==> config.mk <==
export PLATFORM = asap7
export DESIGN_NAME = glitch_sequencer
export DESIGN_NICKNAME = d
export VERILOG_FILES = /design/src/rtl/glitch_sequencer.sv
export SDC_FILE = /design/constraint.sdc
export NUM_CORES = 1
export LEC_CHECK = 0
export BUFFER_PORTS_ARGS = -buffer_cell BUFx2_ASAP7_75t_R
export CELL_PAD_IN_SITES_DETAIL_PLACEMENT = 1
export CELL_PAD_IN_SITES_GLOBAL_PLACEMENT = 2
export CORE_ASPECT_RATIO = 0.5
export CORE_MARGIN = 1
export CORE_UTILIZATION = 41
export CORNER = BC
export DETAILED_ROUTE_END_ITERATION = 10
export HOLD_SLACK_MARGIN = 5.0
export PLACE_DENSITY = 0.94
export SYNTH_ARGS = -nofsm -noshare
export SYNTH_HDL_FRONTEND = slang
export SYNTH_SLANG_ARGS = --single-unit
==> constraint.sdc <==
# times in ps, capacitances in fF
create_clock -name clk -period 545 [get_ports clk]
set_input_delay 136.25 -clock clk [delete_from_list [all_inputs] [get_ports clk]]
set_output_delay 136.25 -clock clk [all_outputs]
set_load 1 [all_outputs]
==> src/rtl/glitch_sequencer.sv <==
// Glitch attempt sequencer: optional target reset hold, trigger edge wait, delay,
// then a burst of glitch pulses with programmable width and gap.
module glitch_sequencer #(
    parameter int unsigned DELAY_W = 32,
    parameter int unsigned WIDTH_W = 16,
    parameter int unsigned COUNT_W = 8
) (
    input  logic               clk,
    input  logic               rst,
    input  logic [DELAY_W-1:0] cfg_delay_i,
    input  logic [WIDTH_W-1:0] cfg_width_i,
    input  logic [WIDTH_W-1:0] cfg_gap_i,
    input  logic [COUNT_W-1:0] cfg_count_i,
    input  logic [WIDTH_W-1:0] cfg_reset_len_i,
    input  logic               arm_i,
    input  logic               abort_i,
    input  logic               trigger_i,
    output logic               pulse_o,
    output logic               target_reset_o,
    output logic               busy_o,
    output logic               waiting_o,
    output logic               done_o
);

    localparam int unsigned TMR_W = (DELAY_W > WIDTH_W) ? DELAY_W : WIDTH_W;

    localparam logic [2:0] S_IDLE  = 3'd0;
    localparam logic [2:0] S_RESET = 3'd1;
    localparam logic [2:0] S_WAIT  = 3'd2;
    localparam logic [2:0] S_DELAY = 3'd3;
    localparam logic [2:0] S_PULSE = 3'd4;
    localparam logic [2:0] S_GAP   = 3'd5;

    logic [2:0]         state_q, state_d;
    logic [TMR_W-1:0]   timer_q, timer_d;
    logic [COUNT_W-1:0] left_q, left_d;
    logic [DELAY_W-1:0] delay_q, delay_d;
    logic [WIDTH_W-1:0] width_q, width_d;
    logic [WIDTH_W-1:0] gap_q, gap_d;

    logic sync1_q, sync2_q, sync3_q, trig_edge_q;
    logic pulse_d, target_reset_d, busy_d, waiting_d, done_d;

    // Two-flop synchroniser, then a registered 0->1 edge detector
    always_ff @(posedge clk) begin
        if (rst) begin
            sync1_q     <= 1'b0;
            sync2_q     <= 1'b0;
            sync3_q     <= 1'b0;
            trig_edge_q <= 1'b0;
        end else begin
            sync1_q     <= trigger_i;
            sync2_q     <= sync1_q;
            sync3_q     <= sync2_q;
            trig_edge_q <= sync2_q & ~sync3_q;
        end
    end

    // State, counters, captured configuration and registered outputs
    always_ff @(posedge clk) begin
        if (rst) begin
            state_q        <= S_IDLE;
            timer_q        <= '0;
            left_q         <= '0;
            delay_q        <= '0;
            width_q        <= '0;
            gap_q          <= '0;
            pulse_o        <= 1'b0;
            target_reset_o <= 1'b0;
            busy_o         <= 1'b0;
            waiting_o      <= 1'b0;
            done_o         <= 1'b0;
        end else begin
            state_q        <= state_d;
            timer_q        <= timer_d;
            left_q         <= left_d;
            delay_q        <= delay_d;
            width_q        <= width_d;
            gap_q          <= gap_d;
            pulse_o        <= pulse_d;
            target_reset_o <= target_reset_d;
            busy_o         <= busy_d;
            waiting_o      <= waiting_d;
            done_o         <= done_d;
        end
    end

    // Next state; timers are loaded on state entry and leave the state at a count of 1
    always_comb begin
        state_d = state_q;
        timer_d = timer_q;
        left_d  = left_q;
        delay_d = delay_q;
        width_d = width_q;
        gap_d   = gap_q;
        done_d  = 1'b0;

        case (state_q)
            S_IDLE: begin
                if (arm_i && !abort_i) begin
                    delay_d = cfg_delay_i;
                    width_d = (cfg_width_i == '0) ? WIDTH_W'(1) : cfg_width_i;
                    gap_d   = (cfg_gap_i == '0) ? WIDTH_W'(1) : cfg_gap_i;
                    left_d  = (cfg_count_i == '0) ? COUNT_W'(1) : cfg_count_i;
                    if (cfg_reset_len_i != '0) begin
                        state_d = S_RESET;
                        timer_d = TMR_W'(cfg_reset_len_i);
                    end else begin
                        state_d = S_WAIT;
                    end
                end
            end
            S_RESET: begin
                if (timer_q <= TMR_W'(1)) begin
                    state_d = S_WAIT;
                end else begin
                    timer_d = timer_q - TMR_W'(1);
                end
            end
            S_WAIT: begin
                if (trig_edge_q) begin
                    if (delay_q != '0) begin
                        state_d = S_DELAY;
                        timer_d = TMR_W'(delay_q);
                    end else begin
                        state_d = S_PULSE;
                        timer_d = TMR_W'(width_q);
                    end
                end
            end
            S_DELAY: begin
                if (timer_q <= TMR_W'(1)) begin
                    state_d = S_PULSE;
                    timer_d = TMR_W'(width_q);
                end else begin
                    timer_d = timer_q - TMR_W'(1);
                end
            end
            S_PULSE: begin
                if (timer_q <= TMR_W'(1)) begin
                    if (left_q <= COUNT_W'(1)) begin
                        state_d = S_IDLE;
                        left_d  = '0;
                        done_d  = 1'b1;
                    end else begin
                        state_d = S_GAP;
                        left_d  = left_q - COUNT_W'(1);
                        timer_d = TMR_W'(gap_q);
                    end
                end else begin
                    timer_d = timer_q - TMR_W'(1);
                end
            end
            S_GAP: begin
                if (timer_q <= TMR_W'(1)) begin
                    state_d = S_PULSE;
                    timer_d = TMR_W'(width_q);
                end else begin
                    timer_d = timer_q - TMR_W'(1);
                end
            end
            default: begin
                state_d = S_IDLE;
            end
        endcase

        // Abort drops everything without a completion strobe
        if (abort_i) begin
            state_d = S_IDLE;
            timer_d = '0;
            left_d  = '0;
            done_d  = 1'b0;
        end

        pulse_d        = (state_d == S_PULSE);
        target_reset_d = (state_d == S_RESET);
        busy_d         = (state_d != S_IDLE);
        waiting_d      = (state_d == S_WAIT);
    end

endmodule
==> results_dict.tcl, run 1 <==
set metrics [dict create \
    critPathCaptureType "register" \
    clkTransAtPathRegs_ps 11 \
    ys_seq_area_share_pct 37.41 \
    start_util_pct 42.06 \
    finalCriticalPeriod_ps 408.0 \
    finalClockSkew_ps 4.250 \
    syn-cell-area_um2 90.41 \
    worstSetupPathType "reg2reg" \
    final_util_pct 46.98 \
    drtAntennaViolNets 0 \
    intPower_mw 0.6771 \
    tightest_slew_ps 288.1 \
    stdcell_area_um2 101.0 \
    dieArea_um2 287.5 \
    drc 0 \
    wire_per_inst_um 2.745 \
    power_frac_comb_pct 20.6 \
    ir_drop_uv 2543 \
    portBuffers 97 \
    final-setup-viol-count 0 \
    fp.dieH_um 12.50 \
    synth_top_cell_area_share_pct 37.41 \
    hold_viol_final 0 \
    cts_hold_buf 0 \
    fmax_mhz 2451 \
    clkLatencyLatePin_ps 63 \
    numClockSinks 116 \
    areaGrowthSynthToFinish_pct 11.71 \
    dp_hpwl_um 1633 \
    vias 6988 \
    required_ps 592 \
    powerDensity_nw_per_um2 9069 \
    synth.distinct_cells 36 \
    drt-total-wl_um 2273 \
    netlist_instances 673 \
    rsz0062_at_grt "no" \
    arrival_ps 455 \
    grt_max_degree 83 \
    drv_cap 0 \
    core_area_um2 215.0 \
    ys_top_cells_by_count "DFFHQNx1 (116), OA211x2 (90), NAND2x1 (77)" \
    cts_buffers 17 \
    pwr-share-seq_pct 39.6 \
    track_usage_pct 9.751 \
    power.share.switching_pct 26.07 \
    clockRootBuffer "BUFx4" \
    drv_slew 0 \
    synthArstFlopShare_pct 0 \
    cp_max_fo 42 \
    synth.most_common_cell "DFFHQNx1" \
    grt-ovfl-total 0 \
    ys_warn_count 1 \
    worstSetupStartpointType "register" \
    core.rowCount 38 \
    placed_cells 798 \
    grt_pass1_wl_um 3515 \
    cts_tree "done" \
    grt_pass1_vias 6686 \
    final_nets 834 \
    io_pins 98 \
    viasPerCell 8.440 \
    num_antenna_cells 0 \
    finalCritPeriodShare_pct 74.85 \
    cellLeakagePower_nw 62.78 \
    stdcell_count 828 \
    yosysTopAreaCell "DFFHQNx1" \
    gp_congestion 0.5786 \
    syn_nets 766 \
    cts_resized 0 \
    postCtsSetupBuffers 0 \
    die_width_um 23 \
    drt_iter0_drc 267 \
    status "finished clean" \
    place_ws_ps 119.6 \
    hold_path_class "reg2reg" \
    clockPowerShare_pct 39.8 \
    cts_htree_levels 4 \
    synth.area.top_cells "DFFHQNx1 (37%), OA211x2 (12%), NAND2x1 (7.5%)" \
    p_switching_mw 0.2388 \
    synth_seq_cells 116 \
    slew_headroom_pct 9.967 \
    synth.avg_cell_area_um2 0.1343 \
    ys.flop_type "DFFHQNx1" \
    drt_pass1_iterations 4 \
    tns_ps 0 \
    clockBufferDepth 2 \
    postPlaceCellArea_um2 96.14 \
    drive_above_1_share_pct 43.88 \
    setup_slack_ps 137.0 \
]
[critical path, stage by stage, from the launching register on]
cell      delay [ps]
DFFHQNx1          62
INVx1             32
NAND2x1           74
NOR2x1            23
AO222x2           37
OR4x2             64
OA211x2           61
AOI211x1          11
[power by group through the flow]
stage / Sequential (mW) / Combinational [mW] / Clock, mW
final: 0.362 / 0.189 / 0.364
after global routing: 0.363 / 0.196 / 0.378
after CTS: 0.362 / 0.188 / 0.366
after detailed placement: 0.371 / 0.187 / 0
after global placement: 0.371 / 0.184 / 0
after floorplan: 0.368 / 0.158 / 0
[sequential cells by signal (all words and copies together) (netlist names), 3 cells and up]
register  flops
width_q      16
timer_q      32
left_q        8
delay_q      32
gap_q        16
state_q       3
[path summary, 6_finish.rpt]
| kind | start | to | slack [ps] | cells after the start |
|---|---|---|---|---|
| worst max-delay path | state_q[1] | timer_q[26] | 137 | 7 |
| worst min-delay path | sync1_q | sync2_q | 34 | 1 |
| worst max register to register | state_q[1] | timer_q[26] | 137 | 7 |
| worst min register to register | sync1_q | sync2_q | 34 | 1 |
[stage by stage]
step	hold WS [ps]	total power [mW]
2_1_floorplan	32.69	0.5263
3_3_place_gp	33.92	0.5554
3_5_place_dp	33.84	0.5580
4_1_cts	34.51	0.9167
5_1_grt	34.98	0.9381
6_report	34.10	0.9159
[cells by family (layout without fill, tap and decap cells)]
logic type | Yosys count | count (layout) | share of synthesized area [%]
and+or+nand+nor | 216 | 216 | 22.21
AOI/OAI and AO/OA | 215 | 215 | 29.51
DFF | 116 | 116 | 37.41
buffers and inverters | 102 | 181 | 6.644
xor gates and xnor gates | 23 | 23 | 4.080
adders and majority gates | 1 | 1 | 0.1451
[cell usage in the layout (no fill, tap or decap), drive strengths merged]
cell and count:
AO222 6, OAI21 15, DFFHQN 116, AO32 9, OR4 13, OR2 17, AND2 19, AND4 24
OA22 9, AND3 25, OA211 90, AOI22 1, AOI211 17, AO21 17, OA222 7, OR5 5
MAJ 1, OA31 1, XNOR2 16, OR3 12, XOR2 7, NAND2 77, BUF 126, NAND3 3
INV 55, AND5 4, OA21 25, AO221 10, OAI22 1, AOI21 7, NOR2 17
[routing by layer]
metal,GRT usage [%],wire length [um],up-vias,share of wire [%]
M1,-,-,2614,-
M2,23.31,945,3869,42
M3,18.84,1046,419,46
M4,2.647,197,86,8.7
M5,2.651,85,0,3.7
M6,0,0,0,0
M7,0,0,-,0
[cell type report]
class | count | area [um2]
Clock buffer | 28 | 4.709
Clock inverter | 2 | 0.1458
Fill cell | 1349 | 114.0
Inverter | 53 | 2.318
Multi-Input combinational cell | 455 | 50.62
Sequential cell | 116 | 33.83
Tap cell | 76 | 2.216
Timing Repair Buffer | 98 | 7.159
Note: power is estimated with default switching activity, not from simulation.
==> run 2, diff against run 1 <==
--- a/config.mk
+++ b/config.mk
@@ -10,11 +10,11 @@
 export CELL_PAD_IN_SITES_GLOBAL_PLACEMENT = 2
 export CORE_ASPECT_RATIO = 0.5
 export CORE_MARGIN = 1
-export CORE_UTILIZATION = 41
+export CORE_UTILIZATION = 38
 export CORNER = BC
 export DETAILED_ROUTE_END_ITERATION = 10
 export HOLD_SLACK_MARGIN = 5.0
-export PLACE_DENSITY = 0.94
+export PLACE_DENSITY = 0.89
 export SYNTH_ARGS = -nofsm -noshare
 export SYNTH_HDL_FRONTEND = slang
 export SYNTH_SLANG_ARGS = --single-unit
==> constraint.sdc (replaced) <==
# times in ps, capacitances in fF
create_clock -name clk -period 390 [get_ports clk]
set_input_delay 97.5 -clock clk [delete_from_list [all_inputs] [get_ports clk]]
set_output_delay 97.5 -clock clk [all_outputs]
set_load 1 [all_outputs]
==> run 2 against run 1 <==
Net effect:
- sequential share of layout area decreased by 1.3 points
- global-route usage decreased by 0.79 points
- final cell count increased by 1.4%
- worst setup slack got worse by 62 ps
- largest cell class unchanged
- non-clock buffer count increased by 6
- largest power group unchanged
- combinational power increased by 39%
- design area increased by 3.9%
- clock-buffer cell count decreased by 3
- critical endpoint is now timer_q[9]
==> results_dict.tcl, run 2 (synthesized netlist as in run 1, its figures left out) <==
set metrics [dict create \
    tns_ps 0 \
    path_buf_inv 1 \
    n_fill_cell 1408 \
    setup_slack_ps 75.05 \
    drive_above_1_share_pct 44.47 \
    required_ps 433 \
    fmax_mhz 3175 \
    grt-ovfl-total 0 \
    arrival_ps 358 \
    io_pins 98 \
    cts_htree_levels 4 \
    final-setup-viol-count 0 \
    clockRootBuffer "BUFx8" \
    final_nets 840 \
    drtAntennaViolNets 0 \
    grt_max_degree 65 \
    clockPowerShare_pct 51.1 \
    cp_max_fo 23 \
    tightest_slew_ps 146.8 \
    drt_iter0_drc 210 \
    cts_tree "done" \
    drt-total-wl_um 2285 \
    r2r-start "timer_q[15]" \
    finalCriticalPeriod_ps 315.0 \
    status "finished clean" \
    gp_congestion 0.5656 \
    core_area_um2 235.0 \
    min_from "sync1_q" \
    clkLatencyLatePin_ps 60 \
    critPathSlowestCell "DFFHQNx1" \
    portBuffers 97 \
    num_antenna_cells 0 \
    worstSetupPathType "reg2reg" \
    finalClockSkew_ps 5.919 \
    wl_m2_um 960 \
    stdcell_count 840 \
    clkTransAtPathRegs_ps 10 \
    clockBufferDepth 2 \
    cp_slowest_stage_delay_ps 53 \
    grt_pass1_wl_um 3465 \
    intPower_mw 1.190 \
    dr_wl_m3_um 1056 \
    wire_per_inst_um 2.720 \
    final_util_pct 44.66 \
    stdcell_area_um2 105.0 \
    path_common_cell "OA211x2" \
    cts_buffers 17 \
    hold_viol_final 0 \
    areaGrowthSynthToFinish_pct 16.09 \
    drc 0 \
    cts_resized 0 \
    hold_path_class "reg2reg" \
    power_frac_comb_pct 16.7 \
    cp-startpoint "timer_q[15]" \
    grt_pass1_vias 6624 \
    pwr-share-seq_pct 32.2 \
    final_common_cell "DFFHQNx1" \
    ir_drop_uv 10700 \
    track_usage_pct 8.963 \
    postPlaceCellArea_um2 96.84 \
    dp_hpwl_um 1652 \
    rsz0062_at_grt "no" \
    power.share.switching_pct 24.60 \
    drt_pass1_iterations 4 \
    placed_cells 808 \
    start_util_pct 38.47 \
    viasPerCell 8.360 \
    drv_cap 0 \
    crit_family "simple AND/OR/NAND/NOR gates" \
    whs_ps 33.57 \
    cts_hold_buf 0 \
    drv_slew 0 \
    path_cells "AND4x2 > AND4x1 > NAND3x2 > OA211x2 > OR4x2 > BUFx3 > OA211x2 > AOI211x1" \
    slew_headroom_pct 54.12 \
    vias 7022 \
    powerDensity_nw_per_um2 15030 \
    critPathCaptureType "register" \
    finalPower_mw 1.578 \
    dr_wl_m4_um 193 \
    finalCritPeriodShare_pct 80.76 \
    fp.dieH_um 12.91 \
    layout_common_cells "DFFHQNx1 (116), BUFx2 (97), OA211x2 (90), NAND2x1 (77), INVx1 (53)" \
    core.rowCount 40 \
    place_ws_ps 37.93 \
    worstSetupStartpointType "register" \
    numClockSinks 116 \
    cellLeakagePower_nw 67.05 \
    reg_top3 "delay_q (32), timer_q (32)" \
    die_width_um 23.81 \
    p_switching_mw 0.3882 \
    dieArea_um2 307.4 \
    postCtsSetupBuffers 0 \
]
## run 2: cell count changes in the layout (fill, tap and decap cells not counted)
cell and change:
BUFx2 -4, INVx5 +2, BUFx4f -3, BUFx6f +1, BUFx12 +1, BUFx10 -16, BUFx8 +1, BUFx4 -1
BUFx16f +16, BUFx24 +3, INVx3 +3, BUFx3 +5
## run 2: worst paths after layout
check	to	slack, ps	depth (start not counted)
worst max-delay path	timer_q[9]	75	8
worst min register to register	sync2_q	34	1
worst min-delay path	sync2_q	34	1
worst max register to register	timer_q[9]	75	8
## run 2: power by group through the flow
stage / sequential (mW) / clock [mW] / combinational (mW)
detailed placement: 0.519 / 0 / 0.260
global placement: 0.519 / 0 / 0.258
global route: 0.509 / 0.828 / 0.273
finish: 0.508 / 0.807 / 0.263
floorplan: 0.514 / 0 / 0.221
CTS: 0.508 / 0.811 / 0.261
## run 2: layout make-up
type	count	area [um2]	area share, %
Clock inverter	7	0.5686	0.5417
Timing Repair Buffer	104	7.742	7.376
Inverter	53	2.318	2.209
Sequential cell	116	33.83	32.23
Tap cell	80	2.333	2.223
Clock buffer	25	7.552	7.195
Multi-Input combinational cell	455	50.62	48.23
## run 2: routing by layer
metal  global-route usage, %  share of wire, %
M4                     2.415               8.4
M3                     17.33                46
M7                         0                 0
M6                         0                 0
M5                     2.290               3.3
M2                     21.71                42
## run 2: worst register-to-register path, delay by kind of cell (launching register included)
kind,cells,stage delay [ps]
buffers and inverters,1,28
AOI/OAI and AO/OA,3,95
and+or+nand+nor,4,124
DFF,1,53
==> run 3, diff against run 2 <==
==> constraint.sdc (replaced) <==
# times in ps, capacitances in fF
create_clock -name clk -period 320 [get_ports clk]
set_input_delay 80 -clock clk [delete_from_list [all_inputs] [get_ports clk]]
set_output_delay 80 -clock clk [all_outputs]
set_load 1 [all_outputs]
==> run 3 against run 2 <==
Net effect:
- utilization increased by 0.29 points
- register-to-register slack worse by 58 ps
- wire length up 1.6%
- final cell count is 1.8% higher
- clock-buffer cell count is 5 higher
- first-iteration DRC count down 12%
- worst setup slack lost 58 ps
- critical endpoint is now timer_q[26]
- largest power group unchanged
==> results_dict.tcl, run 3 (synthesized netlist as in run 1, its figures left out) <==
set metrics [dict create \
    status "finished clean" \
    core.rowCount 40 \
    hold_viol_final 0 \
    dieArea_um2 307.4 \
    die_width_um 23.81 \
    stdcell_count 855 \
    grt_pass1_vias 6758 \
    drt_pass1_iterations 4 \
    dr_wl_m4_um 175 \
    num_antenna_cells 0 \
    portBuffers 97 \
    final_nets 856 \
    drc 0 \
    cp_max_fo 18 \
    tightest_slew_ps 128.4 \
    cts_hold_buf 0 \
    io_pins 98 \
    drv_slew 0 \
    required_ps 363 \
    finalCriticalPeriod_ps 302.9 \
    worstSetupPathType "reg2reg" \
    ir_drop_uv 5772 \
    wl_m2_um 977 \
    multiInputGateArea_um2 50.62 \
    layout_common_cells "DFFHQNx1 (116), BUFx2 (104), OA211x2 (90), NAND2x1 (77), INVx1 (53)" \
    n_fill_cell 1450 \
    start_util_pct 38.47 \
    rsz0062_at_grt "no" \
    numClockSinks 116 \
    grt_pass1_wl_um 3558 \
    place_ws_ps -6.165 \
    drt_iter0_drc 185 \
    finalCritPeriodShare_pct 94.66 \
    final_util_pct 44.95 \
    finalPower_mw 1.832 \
    cts_tree "done" \
    arrival_ps 346 \
    slew_headroom_pct 59.89 \
    vias 6982 \
    powerDensity_nw_per_um2 17340 \
    drtAntennaViolNets 0 \
    critPathCaptureType "register" \
    cts_buffers 17 \
    tns_ps 0 \
    gp_congestion 0.5608 \
    regArea_um2 33.83 \
    dr_wl_m3_um 1092 \
    fp.dieH_um 12.91 \
    setup_slack_ps 17.09 \
    grt_max_degree 47 \
    core_area_um2 235.0 \
    final-setup-viol-count 0 \
    drive_above_1_share_pct 45.55 \
    clockRootBuffer "BUFx8" \
    areaGrowthSynthToFinish_pct 16.85 \
    hold_path_class "in2reg" \
    clkLatencyLatePin_ps 60 \
    finalClockSkew_ps 5.766 \
    wire_per_inst_um 2.716 \
    drv_cap 0 \
    fmax_mhz 3301 \
    cts_resized 0 \
    reg_top3 "delay_q (32), timer_q (32)" \
    dp_hpwl_um 1714 \
    viasPerCell 8.166 \
    cts_htree_levels 4 \
    postCtsSetupBuffers 0 \
    clockBufferDepth 2 \
    worstSetupStartpointType "register" \
    track_usage_pct 9.268 \
    final_common_cell "DFFHQNx1" \
    cellLeakagePower_nw 68.08 \
    placed_cells 824 \
    clkTransAtPathRegs_ps 10 \
    grt-ovfl-total 0 \
    drt-total-wl_um 2322 \
]
-- run 3: path summary, 6_finish.rpt --
check,depth (start not counted),slack [ps],startpoint,to
min,2,33,trigger_i,sync1_q
max reg2reg,8,17,timer_q[16],timer_q[26]
min reg2reg,1,34,sync1_q,sync2_q
max,8,17,timer_q[16],timer_q[26]
-- run 3: through the flow --
step | area [um2] | hold WS (ps)
2_1_floorplan | 90.41 | 32.69
5_1_grt | 105.6 | 30.92
4_1_cts | 105.6 | 32.09
3_5_place_dp | 98.47 | 34.60
3_3_place_gp | 98.47 | 33.65
6_report | 105.6 | 32.81
-- run 3: layout make-up --
class / instances / share of cell area (%)
multi-input cells: 455 / 47.92
flip-flops and latches: 116 / 32.02
repair buffers: 120 / 8.874
clock buffers: 30 / 6.721
well taps: 80 / 2.208
inverters: 53 / 2.194
clock inverters: 1 / 0.06900
-- run 3: power breakdown --
group          internal, mW  total [mW]  switching, mW
Clock                 0.617       0.885          0.268
Combinational         0.176       0.327          0.152
Sequential            0.590       0.619         0.0298
-- run 3: per-layer routing --
layer  part of all wire (%)  GRT usage, %  up-vias
M4                      7.5         2.984       93
M6                        0             0        0
M5                      3.3         2.304        0
M1                        -             -     2659
M7                        0             0        -
M2                       42         22.04     3882
M3                       47         17.93      348
-- run 3: worst max-delay path: stages (launching register included) --
cell      delay (ps)
DFFHQNx1          49
AND4x2            41
AND4x1            34
NAND3x2           16
AO221x1           34
OR4x2             36
BUFx3             25
OA211x2           35
AOI211x1          11
